<file path="src/rtl/fetch_seq_pkg.sv">
// Shared Y86-64 fetch definitions: icodes, instruction lengths and fetch FSM states.
// FETCH_ILLEGAL_TRAP_EN adds the ERROR state used to trap illegal icodes.
package fetch_seq_pkg;

   localparam int unsigned FETCH_DATA_WID = 64;
   localparam int unsigned INST_MAX_BYTES = 10;

   localparam logic [3:0] ICODE_HALT   = 4'h0;
   localparam logic [3:0] ICODE_NOP    = 4'h1;
   localparam logic [3:0] ICODE_RRMOV  = 4'h2;
   localparam logic [3:0] ICODE_CMOVXX = 4'h2;
   localparam logic [3:0] ICODE_IRMOV  = 4'h3;
   localparam logic [3:0] ICODE_RMMOV  = 4'h4;
   localparam logic [3:0] ICODE_MRMOV  = 4'h5;
   localparam logic [3:0] ICODE_OP     = 4'h6;
   localparam logic [3:0] ICODE_JXX    = 4'h7;
   localparam logic [3:0] ICODE_CALL   = 4'h8;
   localparam logic [3:0] ICODE_RET    = 4'h9;
   localparam logic [3:0] ICODE_PUSH   = 4'hA;
   localparam logic [3:0] ICODE_POP    = 4'hB;

   localparam logic [3:0] LEN_1  = 4'd1;
   localparam logic [3:0] LEN_2  = 4'd2;
   localparam logic [3:0] LEN_9  = 4'd9;
   localparam logic [3:0] LEN_10 = 4'd10;

   typedef enum logic [2:0] {
      ST_FETCH0  = 3'd0,
      ST_FETCHN  = 3'd1,
      ST_PRESENT = 3'd2,
      ST_HALTED  = 3'd3
`ifdef FETCH_ILLEGAL_TRAP_EN
      ,
      ST_ERROR   = 3'd4
`endif
   } fetch_state_e;

   function automatic logic icode_is_halt(input logic [3:0] icode);
      return icode == ICODE_HALT;
   endfunction

endpackage

</file>
<file path="src/rtl/fetch_seq_icode.sv">
// Combinational icode -> instruction length decoder, shared by fetch and decode.
// Illegal icodes (C..F) report legal = 0 with a nominal length of one byte.
module icode_len
   import fetch_seq_pkg::*;
(
   input  logic [3:0] icode,
   output logic [3:0] len,
   output logic       legal
);

   always_comb begin
      len   = LEN_1;
      legal = 1'b1;
      case (icode)
         ICODE_HALT, ICODE_NOP, ICODE_RET:              len = LEN_1;
         ICODE_RRMOV, ICODE_OP, ICODE_PUSH, ICODE_POP: len = LEN_2;
         ICODE_JXX, ICODE_CALL:                         len = LEN_9;
         ICODE_IRMOV, ICODE_RMMOV, ICODE_MRMOV:         len = LEN_10;
         default: begin
            len   = LEN_1;
            legal = 1'b0;
         end
      endcase
   end

endmodule

</file>
<file path="src/rtl/fetch_seq.sv">
// Byte-serial Y86-64 instruction fetch sequencer owning the architectural PC.
// Build option FETCH_ILLEGAL_TRAP_EN: trap illegal icodes into ERROR instead of presenting them.
module fetch_seq
   import fetch_seq_pkg::*;
#(
   parameter int unsigned         DATA_WID = FETCH_DATA_WID,
   parameter logic [DATA_WID-1:0] RESET_PC = '0
) (
   input  logic                clk,
   input  logic                rst,
   output logic                imem_req,
   output logic [DATA_WID-1:0] imem_addr,
   input  logic                imem_ack,
   input  logic [7:0]          imem_rdata,
   output logic                inst_valid,
   input  logic                inst_ready,
   output logic [79:0]         inst_bytes,
   output logic [DATA_WID-1:0] inst_pc,
   output logic [DATA_WID-1:0] inst_valP,
   input  logic                redirect_en,
   input  logic [DATA_WID-1:0] redirect_pc,
   output logic                halted,
   output logic                inst_err
);

   fetch_state_e        state_reg, state_next;
   logic [DATA_WID-1:0] pc_reg, pc_next;
   logic [DATA_WID-1:0] valp_reg, valp_next;
   logic [DATA_WID-1:0] pend_pc_reg, pend_pc_next;
   logic [3:0]          idx_reg, idx_next;
   logic [3:0]          len_reg, len_next;
   logic                pend_reg, pend_next;

   logic                req_int;
   logic                byte_we;
   logic                buf_clr;
   logic [79:0]         buf_bytes;
   logic [3:0]          dec_len;
   logic                dec_legal;
   logic [3:0]          fetch_len;
   logic                present;

   icode_len u_icode_len (
      .icode (imem_rdata[7:4]),
      .len   (dec_len),
      .legal (dec_legal)
   );

   // Illegal icodes fall back to one byte so the sequencer never stalls on them.
   assign fetch_len = dec_legal ? dec_len : LEN_1;

   genvar gi;
   generate
      for (gi = 0; gi < INST_MAX_BYTES; gi++) begin : g_lane
         logic [7:0] byte_reg;
         always_ff @(posedge clk) begin
            if (rst || buf_clr) begin
               byte_reg <= 8'h00;
            end else if (byte_we && (idx_reg == 4'(gi))) begin
               byte_reg <= imem_rdata;
            end
         end
         assign buf_bytes[gi*8 +: 8] = byte_reg;
      end
   endgenerate

   always_ff @(posedge clk) begin
      if (rst) begin
         state_reg   <= ST_FETCH0;
         pc_reg      <= RESET_PC;
         valp_reg    <= '0;
         pend_pc_reg <= '0;
         idx_reg     <= 4'd0;
         len_reg     <= 4'd0;
         pend_reg    <= 1'b0;
      end else begin
         state_reg   <= state_next;
         pc_reg      <= pc_next;
         valp_reg    <= valp_next;
         pend_pc_reg <= pend_pc_next;
         idx_reg     <= idx_next;
         len_reg     <= len_next;
         pend_reg    <= pend_next;
      end
   end

   always_comb begin
      state_next   = state_reg;
      pc_next      = pc_reg;
      valp_next    = valp_reg;
      pend_pc_next = pend_pc_reg;
      idx_next     = idx_reg;
      len_next     = len_reg;
      pend_next    = pend_reg;
      req_int      = 1'b0;
      byte_we      = 1'b0;
      buf_clr      = 1'b0;
      case (state_reg)
         ST_FETCH0, ST_FETCHN: begin
            req_int = 1'b1;
            if (!imem_ack) begin
               // A redirect cannot abandon an unanswered request; park it until the ack.
               if (redirect_en) begin
                  pend_next    = 1'b1;
                  pend_pc_next = redirect_pc;
               end
            end else if (redirect_en || pend_reg) begin
               pc_next    = redirect_en ? redirect_pc : pend_pc_reg;
               pend_next  = 1'b0;
               idx_next   = 4'd0;
               buf_clr    = 1'b1;
               state_next = ST_FETCH0;
            end else begin
               byte_we  = 1'b1;
               idx_next = idx_reg + 4'd1;
               if (state_reg == ST_FETCH0) begin
                  len_next  = fetch_len;
                  valp_next = icode_is_halt(imem_rdata[7:4]) ? pc_reg
                            : pc_reg + {{(DATA_WID-4){1'b0}}, fetch_len};
`ifdef FETCH_ILLEGAL_TRAP_EN
                  if (!dec_legal) begin
                     state_next = ST_ERROR;
                  end else
`endif
                  if (fetch_len == LEN_1) begin
                     state_next = ST_PRESENT;
                  end else begin
                     state_next = ST_FETCHN;
                  end
               end else if (idx_reg == len_reg - 4'd1) begin
                  state_next = ST_PRESENT;
               end
            end
         end
         ST_PRESENT: begin
            if (redirect_en) begin
               pc_next    = redirect_pc;
               idx_next   = 4'd0;
               buf_clr    = 1'b1;
               state_next = ST_FETCH0;
            end else if (inst_ready) begin
               pc_next    = valp_reg;
               idx_next   = 4'd0;
               buf_clr    = 1'b1;
               state_next = icode_is_halt(buf_bytes[7:4]) ? ST_HALTED : ST_FETCH0;
            end
         end
         default: begin
            if (redirect_en) begin
               pc_next    = redirect_pc;
               idx_next   = 4'd0;
               buf_clr    = 1'b1;
               state_next = ST_FETCH0;
            end
         end
      endcase
   end

   assign present    = (state_reg == ST_PRESENT);
   assign imem_req   = req_int & ~rst;
   assign imem_addr  = pc_reg + {{(DATA_WID-4){1'b0}}, idx_reg};
   assign inst_valid = present;
   assign inst_bytes = present ? buf_bytes : 80'd0;
   assign inst_pc    = present ? pc_reg : '0;
   assign inst_valP  = present ? valp_reg : '0;
   assign halted     = (state_reg == ST_HALTED);
`ifdef FETCH_ILLEGAL_TRAP_EN
   assign inst_err   = (state_reg == ST_ERROR);
`else
   assign inst_err   = 1'b0;
`endif

endmodule

</file>
<file path="config.mk">
export PLATFORM = asap7
export DESIGN_NAME = fetch_seq
export DESIGN_NICKNAME = d
export VERILOG_FILES = /design/src/rtl/fetch_seq_pkg.sv /design/src/rtl/fetch_seq_icode.sv /design/src/rtl/fetch_seq.sv
export SDC_FILE = /design/constraint.sdc
export NUM_CORES = 1
export LEC_CHECK = 0
export BUFFER_PORTS_ARGS = -buffer_cell BUFx2_ASAP7_75t_R
export CAP_MARGIN = 20
export CORE_MARGIN = 0.5
export CORE_UTILIZATION = 52
export CORNER = TC
export CTS_CLUSTER_DIAMETER = 10
export CTS_CLUSTER_SIZE = 10
export DETAILED_ROUTE_END_ITERATION = 8
export PLACE_DENSITY = 0.79
export REMOVE_ABC_BUFFERS = 1
export SLEW_MARGIN = 20
export SYNTH_ARGS = -nofsm -noshare
export SYNTH_HDL_FRONTEND = slang
export SYNTH_SLANG_ARGS = --single-unit
</file>
<file path="constraint.sdc">
# times in ps, capacitances in fF
create_clock -name clk -period 446 [get_ports clk]
set_input_delay 89.2 -clock clk [delete_from_list [all_inputs] [get_ports clk]]
set_output_delay 89.2 -clock clk [all_outputs]
set_load 1 [all_outputs]
</file>
# ---- Word level (Yosys, flattened, before mapping)
# Index checks and enable logic that the tools add are counted.
dict set report word_totals {
  out_inout_bits 276
  latchBits 0
  rom_bits 0
  n_memories 0
  reg_bits 284
  ramBits 0
  wordCells 127
}
dict set report classes {
  reduce_logical 29
  eq_ne 30
  div_mod_pow 0
  mux 43
  n_addsub 4
  bitwise_logic 4
  shift 0
  mul 0
  order_cmp 0
}
# cell count
set ops {}
lappend ops {{$mux W64} 9}
lappend ops {{$add A64 B4 Y64} 2}
lappend ops {{$pmux W64 S2} 1}
lappend ops {{$mux W80} 1}
lappend ops {{$eq A4 B3 Y1 const B} 8}
lappend ops {{$eq A4 B4 Y1 const B} 6}
lappend ops {{$mux W4} 6}
lappend ops {{$mux W3} 7}
lappend ops {{$eq A4 B2 Y1 const B} 4}
lappend ops {{$mux W1} 13}
lappend ops {{$eq A4 B1 Y1 const B} 3}
lappend ops {{$logic_not A4 Y1} 3}
lappend ops {{$pmux W4 S3} 1}
lappend ops {{$reduce_and A4 Y1} 3}
lappend ops {{$reduce_or A12 Y1} 1}
lappend ops {{$logic_and A1 B1 Y1} 10}
lappend ops {{$pmux W4 S2} 1}
lappend ops {{$eq A3 B2 Y1 const B} 2}
lappend ops {{$pmux W3 S2} 1}
lappend ops {{$reduce_and A3 Y1} 2}
lappend ops {{$add A4 B1 Y4 const B} 1}
lappend ops {{$eq A4 B4 Y1} 1}
lappend ops {{$mux W2} 2}
lappend ops {{$ne A2 B2 Y1 const B} 2}
lappend ops {{16 further kinds} 20}

# ---- Logic depth before layout (Yosys ltp)
# Gate-level depths: netlist of run 1.
dict set report logic_depth {
  word_depth 10
  mapped_depth 13
  mapped_depth_nobuf 10
}

# ---- By module
# A second synthesis of run 1 with hierarchy kept.
dict set report unflattened {
  cells_unflattened 2191
  area_unflattened_um2 267.776
}
# mod cells_each area_each_um2 seq_area_each_um2 n_inst
set by_module_without_submodules {}
lappend by_module_without_submodules {fetch_seq 2178 266.581 82.523 1}
lappend by_module_without_submodules {icode_len 13 1.196 0.000 1}

# ---- Least setup slack after synthesis of run 1
# OpenSTA, ideal clock, no wires.
dict set report synth_path {
  path_kind {reg-to-output}
  startpoint {reg idx_reg[0]}
  endpoint {out imem_addr[49]}
  arrival_ps 410.1
  stages_incl_launch_ff 13
  n_path_buf 2
  path_slack_ps -53.3
  cell_sequence {DFFHQNx1 > BUFx2 > OR2x2 > INVx1 > FAx1 > MAJx2 > MAJx2 > BUFx2 > OR4x2 > OR4x1 > OR3x1 > OA21x2 > NOR2x2}
}
dict set report synth_via {
  elab_chain_cells 1
}
# item line
set synth_lines {}
lappend synth_lines {{from (decl)} fetch_seq.sv:30} ;# logic [3:0] idx_reg, idx_next;
lappend synth_lines {{from (signal assigned)} fetch_seq.sv:81} ;# idx_reg <= idx_next;
lappend synth_lines {{$add A64 B4 Y64} fetch_seq.sv:161} ;# assign imem_addr = pc_reg + {{(DATA_WID-4){1'b0}}, idx_reg};
lappend synth_lines {{to (decl)} fetch_seq.sv:12} ;# output logic [DATA_WID-1:0] imem_addr,
# No other way between the ends.

# ---- Worst setup path after layout of run 1
# Ends and elaborated chain as after synthesis.

==> results of run 1 <==
[stage by stage]
stage / util / std cells
2_1_floorplan: - / 1970
3_3_place_gp: 0.580 / 2638
3_5_place_dp: 0.580 / 2638
4_1_cts: 0.612 / 2701
5_1_grt: 0.617 / 2714
6_report: 0.617 / 2714
[metal layers]
metal,up-vias,routed length (um),share of wire,global-route usage
M5,11,347,0.043,0.0442
M7,-,0,0,0
M2,12400,2570,0.32,0.366
M3,2340,3870,0.48,0.339
M1,8322,-,-,-
M6,0,10,0.0012,0.00183
M4,376,1210,0.15,0.0570
[synthesized netlist by cell type (7+ instances only)]
| library cell | instances | share of area |
|---|---|---|
| OR2x2 | 44 | 0.014 |
| AO21x1 | 27 | 0.0089 |
| NAND2x1 | 237 | 0.078 |
| AND5x1 | 16 | 0.0070 |
| AO32x1 | 7 | 0.0031 |
| INVx1 | 155 | 0.025 |
| AND4x1 | 9 | 0.0035 |
| AND3x1 | 107 | 0.035 |
| OA211x2 | 226 | 0.099 |
| AOI22x1 | 65 | 0.036 |
| OAI21x1 | 26 | 0.011 |
| XNOR2x2 | 27 | 0.016 |
| BUFx2 | 231 | 0.063 |
| OR5x1 | 22 | 0.0096 |
| NOR3x1 | 7 | 0.0042 |
| OR4x1 | 72 | 0.028 |
| AND2x2 | 22 | 0.0072 |
| NOR2x1 | 225 | 0.074 |
| DFFHQNx1 | 282 | 0.31 |
| OR3x1 | 141 | 0.046 |
| AOI21x1 | 97 | 0.042 |
| OA21x2 | 95 | 0.036 |
| XOR2x2 | 27 | 0.016 |
[power by group]
part           switching [W]  leakage (nW)  internal, W
logic               0.000434           218     0.000361
registers          0.0000618          62.9     0.000854
clock network       0.000340          18.8     0.000543
total               0.000837           300      0.00176
[layout make-up]
cell class,instances,area [sq um],area share
well taps,166,4.84,0.0155
tie cells,1,0.0437,0.000140
clock buffers,45,11.5,0.0368
multi-input cells,1532,160,0.512
flip-flops and latches,282,82.3,0.264
repair buffers,530,45.4,0.145
clock inverters,3,1.31,0.00420
inverters,155,6.94,0.0222
[final timing paths]
check	to	slack, ps
max	imem_addr[49]	-127
min	pend_pc_reg[34]$_SDFFE_PP0P_	29
max reg2reg	valp_reg[50]$_SDFFE_PP0P_	31
min reg2reg	valp_reg[7]$_SDFFE_PP0P_	69
[worst reg2reg max path, stage delays in order, from the launching register on]
cell	delay (ps)
DFFHQNx1	55
BUFx3	29
OR4x1	48
OR5x1	72
OR4x1	64
OR4x1	51
OR3x1	32
AO21x1	26
AOI21x1	14
[cell families after synthesis]
logic type | count (synthesis) | share of synthesized area
and+or+nand+nor | 909 | 0.311
AOI/OAI and AO/OA | 561 | 0.249
xor gates and xnor gates | 55 | 0.0332
DFF | 282 | 0.309
adders and majority gates | 7 | 0.00372
buffers and inverters | 399 | 0.0942
other | 1 | 0.000164
[timing repair]
item                       in CTS  in global routing
gates cloned                    1                  0
pin swaps                      54                 41
setup endpoints to repair     154                167
setup buffers                  14                 17
gates resized for setup        81                 23
==> results.py, run 1 <==
metrics = {
    "yosys": {
        "ys_ff_latch": 282,
        "syn-cell-area_sq_um": 266,
        "ys.flop_type": "DFFHQNx1",
        "synth_async_sr_flop_share": 0,
        "ys_types": 38,
        "ys.warnings.count": 1,
        "synth_cells": 2214,
        "yosysSeqAreaShare": 0.309,
        "syn_avg_cell_area_sq_um": 0.120,
    },
    "clocking": {
        "cts_buffers": 34,
        "clk_pin_slew_ps": 11,
        "clkSinkCount": 282,
        "htreeDepth": 2,
        "clock_latency_ps": 95,
        "holdBufCountCts": 0,
        "root_buffer": "BUFx8",
        "max-clock-path-buffers": 3,
        "cts_tree": "done",
    },
    "timing": {
        "skew_ps": 11.2,
        "fmax_mhz": 1750,
        "period_minus_slack_ps": 573,
        "max-slew-margin-rel": 0.346,
        "setup_slack_ps": -127,
        "hold_viol_final": 0,
        "hold_slack_ps": 28.9,
        "rsz0062_at_grt": "true",
        "worst_pin_slew_ps": 209,
        "setup_viol": 60,
        "min_period_over_period": 1.28,
        "tns_ps": -5810,
        "maxSlewViolCount": 0,
    },
    "setup_path": {
        "startpoint": "idx_reg[0]$_SDFFE_PP0P_",
        "cp_slowest_cell": "DFFHQNx1",
        "crit_path_frequent_cell": "MAJx2",
        "cp.arrival_ps": 484,
        "end_kind": "primary output",
        "max_stage_delay_ps": 53,
        "worst_ep_required_time_ps": 357,
        "start_kind": "flop",
        "cp_max_fo": 5,
        "crit_chain": "OR2x2 -> INVx2 -> FAx1 -> MAJx2 -> MAJx2 -> OR4x2 -> OR4x1 -> OR3x1 -> OA21x2 -> NOR2x2 -> BUFx3",
        "path_depth": 11,
        "worstRegToRegCells": 8,
        "critPathKind": "reg2out",
        "rr_startpoint": "pc_reg[30]$_SDFFE_PP0P_",
        "crit_buf_inv": 2,
        "cp_top_family": "simple AND/OR/NAND/NOR gates",
    },
    "status": {
        "violations": "negative setup slack",
        "status": "finished, violations left",
    },
    "floorplanning": {
        "start_util": 0.526,
        "die_area_sq_um": 558,
        "ios": 353,
        "die_y_um": 23.6,
        "core_area_sq_um": 506,
        "num_rows": 83,
        "dieWidth_um": 23.6,
    },
    "drt": {
        "drt-pass1-iter-count": 4,
        "drc_errors": 0,
        "wl_per_cell_um": 2.95,
        "via_per_inst": 8.64,
        "vias": 23400,
        "ant_nets": 0,
        "wl_um": 8010,
        "drt-initial-drc-count": 633,
    },
    "final_layout": {
        "nets": 2614,
        "mostFrequentLayoutCells": "BUFx2, DFFHQNx1, NAND2x1",
        "diodes": 0,
        "area_growth_pct": 17.2,
        "final.fill_count": 2506,
        "layout_commonest_cell": "BUFx2",
        "drive_gt1_frac": 0.416,
        "largest_reg_flops": 80,
        "fin_area_sq_um": 312,
    },
    "global_route": {
        "grt_pass1_vias": 20800,
        "grt_pass1_wl_um": 11700,
        "gr-total-overflow": 0,
        "grt_use_total": 0.166,
        "grt_max_degree": 75,
    },
    "placed_design": {
        "place_area_sq_um": 293,
        "dp_hpwl_um": 5710,
        "post-place-ws_ps": -38.4,
        "gp_congestion": 0.657,
        "io_buffers": 351,
    },
    "min_path": {
        "holdCritPathClass": "in2reg",
        "holdPathStages": 2,
        "hp-start": "redirect_pc[34]",
    },
    "power": {
        "total_leakage_power_nw": 300,
        "cellPowerDensity_nw_per_um2": 8310,
        "vdd_drop_max_v": 0.00384,
        "power_w": 0.00259,
    },
    "flow_run": {
        "drv_cap": 0,
    },
}
Note: power is estimated with default switching activity, not from simulation.
==> run 2, diff against run 1 <==
- CORE_UTILIZATION: 52 -> 58
- PLACE_DENSITY: 0.79 -> 0.83
- clock period: 446 -> 630 ps (I/O delays scaled with it)
==> run 2 against run 1 <==
Effect of this change: the flow now finishes without violations; critical endpoint is now imem_addr[51]; worst hold slack gained 30 ps; core utilization grew 3.6 points; setup slack gained 130 ps; combinational power shrank 37%; count of clock-buffer cells in the layout grew 5; critical path depth shrank 3; power shrank 31%; highest routed layer is now M7.
==> results.py, run 2 (same netlist as run 1, synthesis figures left out) <==
metrics = {
    "status": {
        "status": "completed",
    },
    "power": {
        "cellPowerDensity_nw_per_um2": 6000,
        "total_leakage_power_nw": 271,
        "vdd_drop_max_v": 0.00340,
        "power_w": 0.00179,
    },
    "final_layout": {
        "final.fill_count": 2269,
        "layout_commonest_cell": "BUFx2",
        "utilization": 0.654,
        "final_cell_count_no_fill": 2596,
        "largest_reg_flops": 80,
        "mostFrequentLayoutCells": "BUFx2, DFFHQNx1, NAND2x1",
        "area_growth_pct": 12.0,
        "nets": 2499,
        "fin_area_sq_um": 298,
        "diodes": 0,
        "drive_gt1_frac": 0.388,
    },
    "setup_path": {
        "crit_path_frequent_cell": "OR4x2",
        "crit_chain": "OR4x2 -> OR4x2 -> OR4x1 -> OR2x2 -> NOR2x1 -> AO21x1 -> AND2x2 -> BUFx2",
        "worstRegToRegCells": 9,
        "cp.arrival_ps": 497,
        "cp_top_family": "simple AND/OR/NAND/NOR gates",
        "worstSetupEndpoint": "imem_addr[51]",
        "end_kind": "primary output",
        "start_kind": "flop",
        "reg2reg_slack_ps": 141,
        "rr_startpoint": "state_reg[0]$_SDFFE_PP0P_",
        "startpoint": "pc_reg[16]$_SDFFE_PP0P_",
        "cp_slowest_cell": "DFFHQNx2",
        "cp_max_fo": 10,
        "max_stage_delay_ps": 80,
        "r2r-end": "pc_reg[36]$_SDFFE_PP0P_",
        "crit_buf_inv": 1,
        "worst_ep_required_time_ps": 504,
        "critPathKind": "reg2out",
        "path_depth": 8,
    },
    "timing": {
        "skew_ps": 9.27,
        "setup_viol": 0,
        "maxSlewViolCount": 0,
        "rsz0062_at_grt": "false",
        "worst_pin_slew_ps": 264,
        "period_minus_slack_ps": 623,
        "min_period_over_period": 0.988,
        "hold_viol_final": 0,
        "tns_ps": 0,
        "max-slew-margin-rel": 0.174,
        "fmax_mhz": 1610,
    },
    "min_path": {
        "holdCritPathClass": "in2reg",
    },
    "clocking": {
        "clkSinkCount": 282,
        "max-clock-path-buffers": 3,
        "clock_latency_ps": 93,
        "htreeDepth": 2,
        "cts_buffers": 34,
        "cts_tree": "done",
        "clk_pin_slew_ps": 11,
        "holdBufCountCts": 0,
        "root_buffer": "BUFx8",
    },
    "drt": {
        "wl_per_cell_um": 2.93,
        "vias": 23000,
        "ant_nets": 0,
        "m3_wirelength_um": 3580,
        "wl_m4_um": 1240,
        "drc_errors": 0,
        "drt-pass1-iter-count": 6,
        "wl_um": 7590,
        "via_per_inst": 8.85,
        "drt-m2-wl_um": 2500,
        "drt-initial-drc-count": 685,
    },
    "floorplanning": {
        "start_util": 0.584,
        "dieWidth_um": 22.4,
        "num_rows": 79,
        "die_y_um": 22.4,
        "die_area_sq_um": 503,
        "ios": 353,
        "core_area_sq_um": 456,
    },
    "global_route": {
        "gr-total-overflow": 0,
        "grt_pass1_vias": 20000,
        "grt_pass1_wl_um": 11200,
        "grt_max_degree": 130,
        "grt_use_total": 0.174,
    },
    "placed_design": {
        "place_area_sq_um": 283,
        "dp_hpwl_um": 5170,
        "io_buffers": 351,
        "gp_congestion": 0.649,
        "dp.cells": 2526,
    },
    "flow_run": {
        "drv_cap": 0,
    },
}
[run 2: cell type report]
| cell class | instances | area (sq um) | area share |
|---|---|---|---|
| Timing Repair Buffer | 414 | 32.5 | 0.109 |
| Tie cell | 1 | 0.0437 | 0.000147 |
| Multi-Input combinational cell | 1533 | 159 | 0.534 |
| Sequential cell | 282 | 82.4 | 0.276 |
| Clock buffer | 50 | 11.6 | 0.0389 |
| Clock inverter | 3 | 0.875 | 0.00293 |
| Inverter | 155 | 6.90 | 0.0231 |
| Tap cell | 158 | 4.61 | 0.0155 |
[run 2: metal layers]
metal | global-route usage | up-vias | part of all wire
M7 | 0 | - | 0.00066
M6 | 0 | 4 | 0.00079
M5 | 0.0407 | 12 | 0.036
M4 | 0.0663 | 351 | 0.16
M3 | 0.338 | 2316 | 0.47
M2 | 0.408 | 12200 | 0.33
M1 | - | 8101 | -
[run 2: per-stage QoR]
| step | hold slack [ps] | worst slack, ps |
|---|---|---|
| 6_report | 58.5 | 7.34 |
| 2_1_floorplan | 64.8 | -814 |
| 5_1_grt | 54.6 | 0.0437 |
| 3_3_place_gp | 66.5 | 74.9 |
| 4_1_cts | 54.0 | 0.416 |
| 3_5_place_dp | 67.4 | 66.7 |
[run 2: how the worst min path moves through the flow]
stage	start	to	cells past startpoint
after floorplan	valp_reg[35]$_SDFFE_PP0P_	valp_reg[35]$_SDFFE_PP0P_	2
after global placement	valp_reg[7]$_SDFFE_PP0P_	valp_reg[7]$_SDFFE_PP0P_	2
after detailed placement	valp_reg[4]$_SDFFE_PP0P_	valp_reg[4]$_SDFFE_PP0P_	2
after CTS	rst	valp_reg[39]$_SDFFE_PP0P_	2
after global routing	rst	valp_reg[39]$_SDFFE_PP0P_	2
final	rst	valp_reg[39]$_SDFFE_PP0P_	2
[run 2: worst register-to-register path, delay by kind of cell (launching register included)]
kind            cells  stage delay, ps
compound gates      3             102
buf+inv             4             195
flops               1              70
simple gates        2             104
[run 2: repair_timing]
item,in CTS,in global routing
hold endpoints to repair,0,0
pin swaps,2,5
resized for setup,9,7
endpoints found under the setup margin,12,9
setup buffers,4,11
gates cloned,0,1
[run 2: power by group]
group	internal (W)	switching [W]	leakage, nW
combinational	0.000225	0.000272	190
clock	0.000379	0.000237	18.3
sequential	0.000605	0.0000697	63.2
total	0.00121	0.000579	271
==> run 3, diff against run 2 <==
--- a/config.mk
+++ b/config.mk
@@ -8,5 +8,5 @@
 export BUFFER_PORTS_ARGS = -buffer_cell BUFx2_ASAP7_75t_R
 export CAP_MARGIN = 20
-export CORE_MARGIN = 0.5
+export CORE_MARGIN = 1.5
 export CORE_UTILIZATION = 58
 export CORNER = TC
@@ -19,3 +19,5 @@
 export SYNTH_ARGS = -nofsm -noshare
 export SYNTH_HDL_FRONTEND = slang
+export SYNTH_HIERARCHICAL = 1
+export SYNTH_MINIMUM_KEEP_SIZE = 0
 export SYNTH_SLANG_ARGS = --single-unit
==> constraint.sdc (replaced) <==
# times in ps, capacitances in fF
create_clock -name clk -period 630 [get_ports clk]
set_input_delay 63 -clock clk [delete_from_list [all_inputs] [get_ports clk]]
set_output_delay 63 -clock clk [all_outputs]
set_load 1 [all_outputs]
==> run 3 against run 2 <==
Effect of this change: clock skew is 0.65 ps lower; non-clock buffer count is 28 lower; first-iteration DRC count is 20% lower; sequential power is 5.5% lower; highest routed layer unchanged.
==> results.py, run 3 <==
metrics = {
    "status": {
        "status": "completed",
    },
    "yosys": {
        "ys.warnings.count": 33,
        "synth.most_common_cell": "DFFHQNx1",
        "ys_top_cells_by_area": "DFFHQNx1, OA211x2, NAND2x1, NOR2x1, BUFx2",
        "synth.top_cell.area_share": 0.308,
        "synthXorXnorAreaFrac": 0.0427,
        "ys.flop_type": "DFFHQNx1",
        "syn-cell-area_sq_um": 268,
        "synth_comb_area_leader": "simple AND/OR/NAND/NOR gates",
        "synthAdderAreaFrac": 0.00348,
        "ys_ff_latch": 283,
        "synthTopCellsByCount": "DFFHQNx1, NAND2x1, NOR2x1, OA211x2, BUFx2",
        "synth_async_sr_flop_share": 0,
        "syn_avg_cell_area_sq_um": 0.122,
        "synth_compound_area_frac": 0.254,
        "synth_top_area_cell": "DFFHQNx1",
        "yosysSeqAreaShare": 0.308,
        "ys_types": 43,
        "synth-simple-area-share": 0.299,
        "synth_cells": 2191,
    },
    "global_route": {
        "grt_pass1_vias": 19700,
        "gr-total-overflow": 0,
        "grt_pass1_wl_um": 11500,
        "grt_use_total": 0.150,
        "grt_max_degree": 130,
    },
    "power": {
        "swShare": 0.295,
        "total_leakage_power_nw": 266,
        "pwr-share-seq": 0.412,
        "vdd_drop_max_v": 0.00314,
        "switching_power_w": 0.000457,
        "comb_power_share": 0.205,
        "power.internal_w": 0.00109,
        "p_clk_frac": 0.383,
        "power_w": 0.00155,
        "cellPowerDensity_nw_per_um2": 5220,
    },
    "floorplanning": {
        "start_util": 0.586,
        "die_y_um": 24.5,
        "die_area_sq_um": 600,
        "core_area_sq_um": 457,
        "dieWidth_um": 24.5,
        "num_rows": 79,
        "ios": 353,
    },
    "flow_run": {
        "drv_cap": 0,
    },
    "setup_path": {
        "cp.arrival_ps": 565,
        "r2r-end": "valp_reg[61]$_SDFFE_PP0P_",
        "end_kind": "primary output",
        "reg2reg_slack_ps": 143,
        "worstSetupEndpoint": "inst_valP[22]",
        "worstRegToRegCells": 6,
        "start_kind": "flop",
        "startpoint": "state_reg[1]$_SDFFE_PP0P_",
        "cp_max_fo": 79,
        "rr_startpoint": "state_reg[1]$_SDFFE_PP0P_",
        "worst_ep_required_time_ps": 567,
        "critPathKind": "reg2out",
    },
    "drt": {
        "drc_errors": 0,
        "drt-initial-drc-count": 550,
        "via_per_inst": 8.85,
        "wl_um": 7840,
        "wl_per_cell_um": 3.09,
        "m3_wirelength_um": 3710,
        "drt-pass1-iter-count": 4,
        "drt-m2-wl_um": 2550,
        "wl_m4_um": 1190,
        "ant_nets": 0,
        "vias": 22500,
    },
    "clocking": {
        "max-clock-path-buffers": 3,
        "root_buffer": "BUFx8",
        "clock_latency_ps": 92,
        "clk_pin_slew_ps": 11,
        "clkSinkCount": 283,
        "cts_buffers": 34,
        "htreeDepth": 2,
        "cts_tree": "done",
    },
    "placed_design": {
        "dp.cells": 2487,
        "io_buffers": 351,
        "dp_hpwl_um": 5500,
        "place_area_sq_um": 283,
        "gp_congestion": 0.632,
    },
    "timing": {
        "period_minus_slack_ps": 628,
        "min_period_over_period": 0.997,
        "skew_ps": 8.62,
        "max-slew-margin-rel": 0.160,
        "maxSlewViolCount": 0,
        "worst_pin_slew_ps": 269,
        "setup_viol": 0,
        "tns_ps": 0,
        "hold_viol_final": 0,
        "fmax_mhz": 1590,
    },
    "final_layout": {
        "final_cell_count_no_fill": 2541,
        "layout_commonest_cell": "BUFx2",
        "mostFrequentLayoutCells": "BUFx2, DFFHQNx1, NAND2x1",
        "fin_area_sq_um": 296,
        "drive_gt1_frac": 0.381,
        "area_growth_pct": 10.7,
        "diodes": 0,
        "largest_reg_flops": 80,
        "nets": 2452,
    },
    "min_path": {
        "holdCritPathClass": "in2reg",
    },
}
[run 3: cell families (layout without fill, tap and decap cells)]
kind of cell / Yosys count / count (layout)
AOI/OAI and AO/OA: 573 / 573
xor gates and xnor gates: 71 / 71
adders and majority gates: 6 / 6
buffers and inverters: 378 / 570
DFF: 283 / 283
other: 2 / 2
and+or+nand+nor: 878 / 878
[run 3: how the worst min path moves through the flow]
stage	from	cells past startpoint	slack [ps]	end
final	redirect_pc[8]	2	6	pend_pc_reg[8]$_SDFFE_PP0P_
after global routing	redirect_pc[8]	2	0.8	pend_pc_reg[8]$_SDFFE_PP0P_
after CTS	redirect_pc[5]	2	2	pend_pc_reg[5]$_SDFFE_PP0P_
after detailed placement	valp_reg[57]$_SDFFE_PP0P_	1	60	valp_reg[57]$_SDFFE_PP0P_
after global placement	valp_reg[62]$_SDFFE_PP0P_	1	61	valp_reg[62]$_SDFFE_PP0P_
after floorplan	valp_reg[24]$_SDFFE_PP0P_	1	55	valp_reg[24]$_SDFFE_PP0P_
[run 3: repair_timing]
action | CTS | global route
gates resized for setup | 4 | 2
hold buffers | 0 | 1
hold endpoints to repair | 0 | 1
pin swaps | 1 | 2
setup endpoints to repair | 5 | 8
setup buffers | 3 | 1
[run 3: power groups by stage]
stage          Sequential (W)  Combinational, W  Clock, W
2_1_floorplan        0.000645          0.000242         0
4_1_cts              0.000636          0.000310  0.000591
6_report             0.000638          0.000317  0.000592
5_1_grt              0.000638          0.000329  0.000610
3_3_place_gp         0.000648          0.000304         0
3_5_place_dp         0.000648          0.000307         0
[run 3: area by class of cell]
type / instances / area [sq um]
inverter: 138 / 6.14
timing repair buffer: 386 / 30.7
tie: 2 / 0.0875
tap: 158 / 4.61
sequential: 283 / 82.6
clock buffer: 42 / 10.8
clock inverter: 4 / 0.787
fill: 2270 / 161
multi-input combinational: 1528 / 161
[run 3: routing by layer]
metal	track usage	share of wire
M3	0.301	0.47
M7	0	0.00013
M2	0.337	0.32
M6	0	0.0010
M4	0.0555	0.15
M5	0.0422	0.050
[run 3: worst max-delay path: stages (launching register included)]
cell and delay, ps:
DFFHQNx2 58, INVx1 11, BUFx3 47, NAND2x1 95, BUFx24 55, BUFx24 36
NOR2x1 41, BUFx2 31
[run 3: stage by stage]
step	hold WS (ps)	setup slack (ps)	util
2_1_floorplan	55.3	-903	-
3_3_place_gp	60.6	90.1	0.619
3_5_place_dp	59.8	86.3	0.619
4_1_cts	2.17	0.405	0.645
5_1_grt	0.779	-0.0216	0.648
6_report	5.78	1.98	0.648
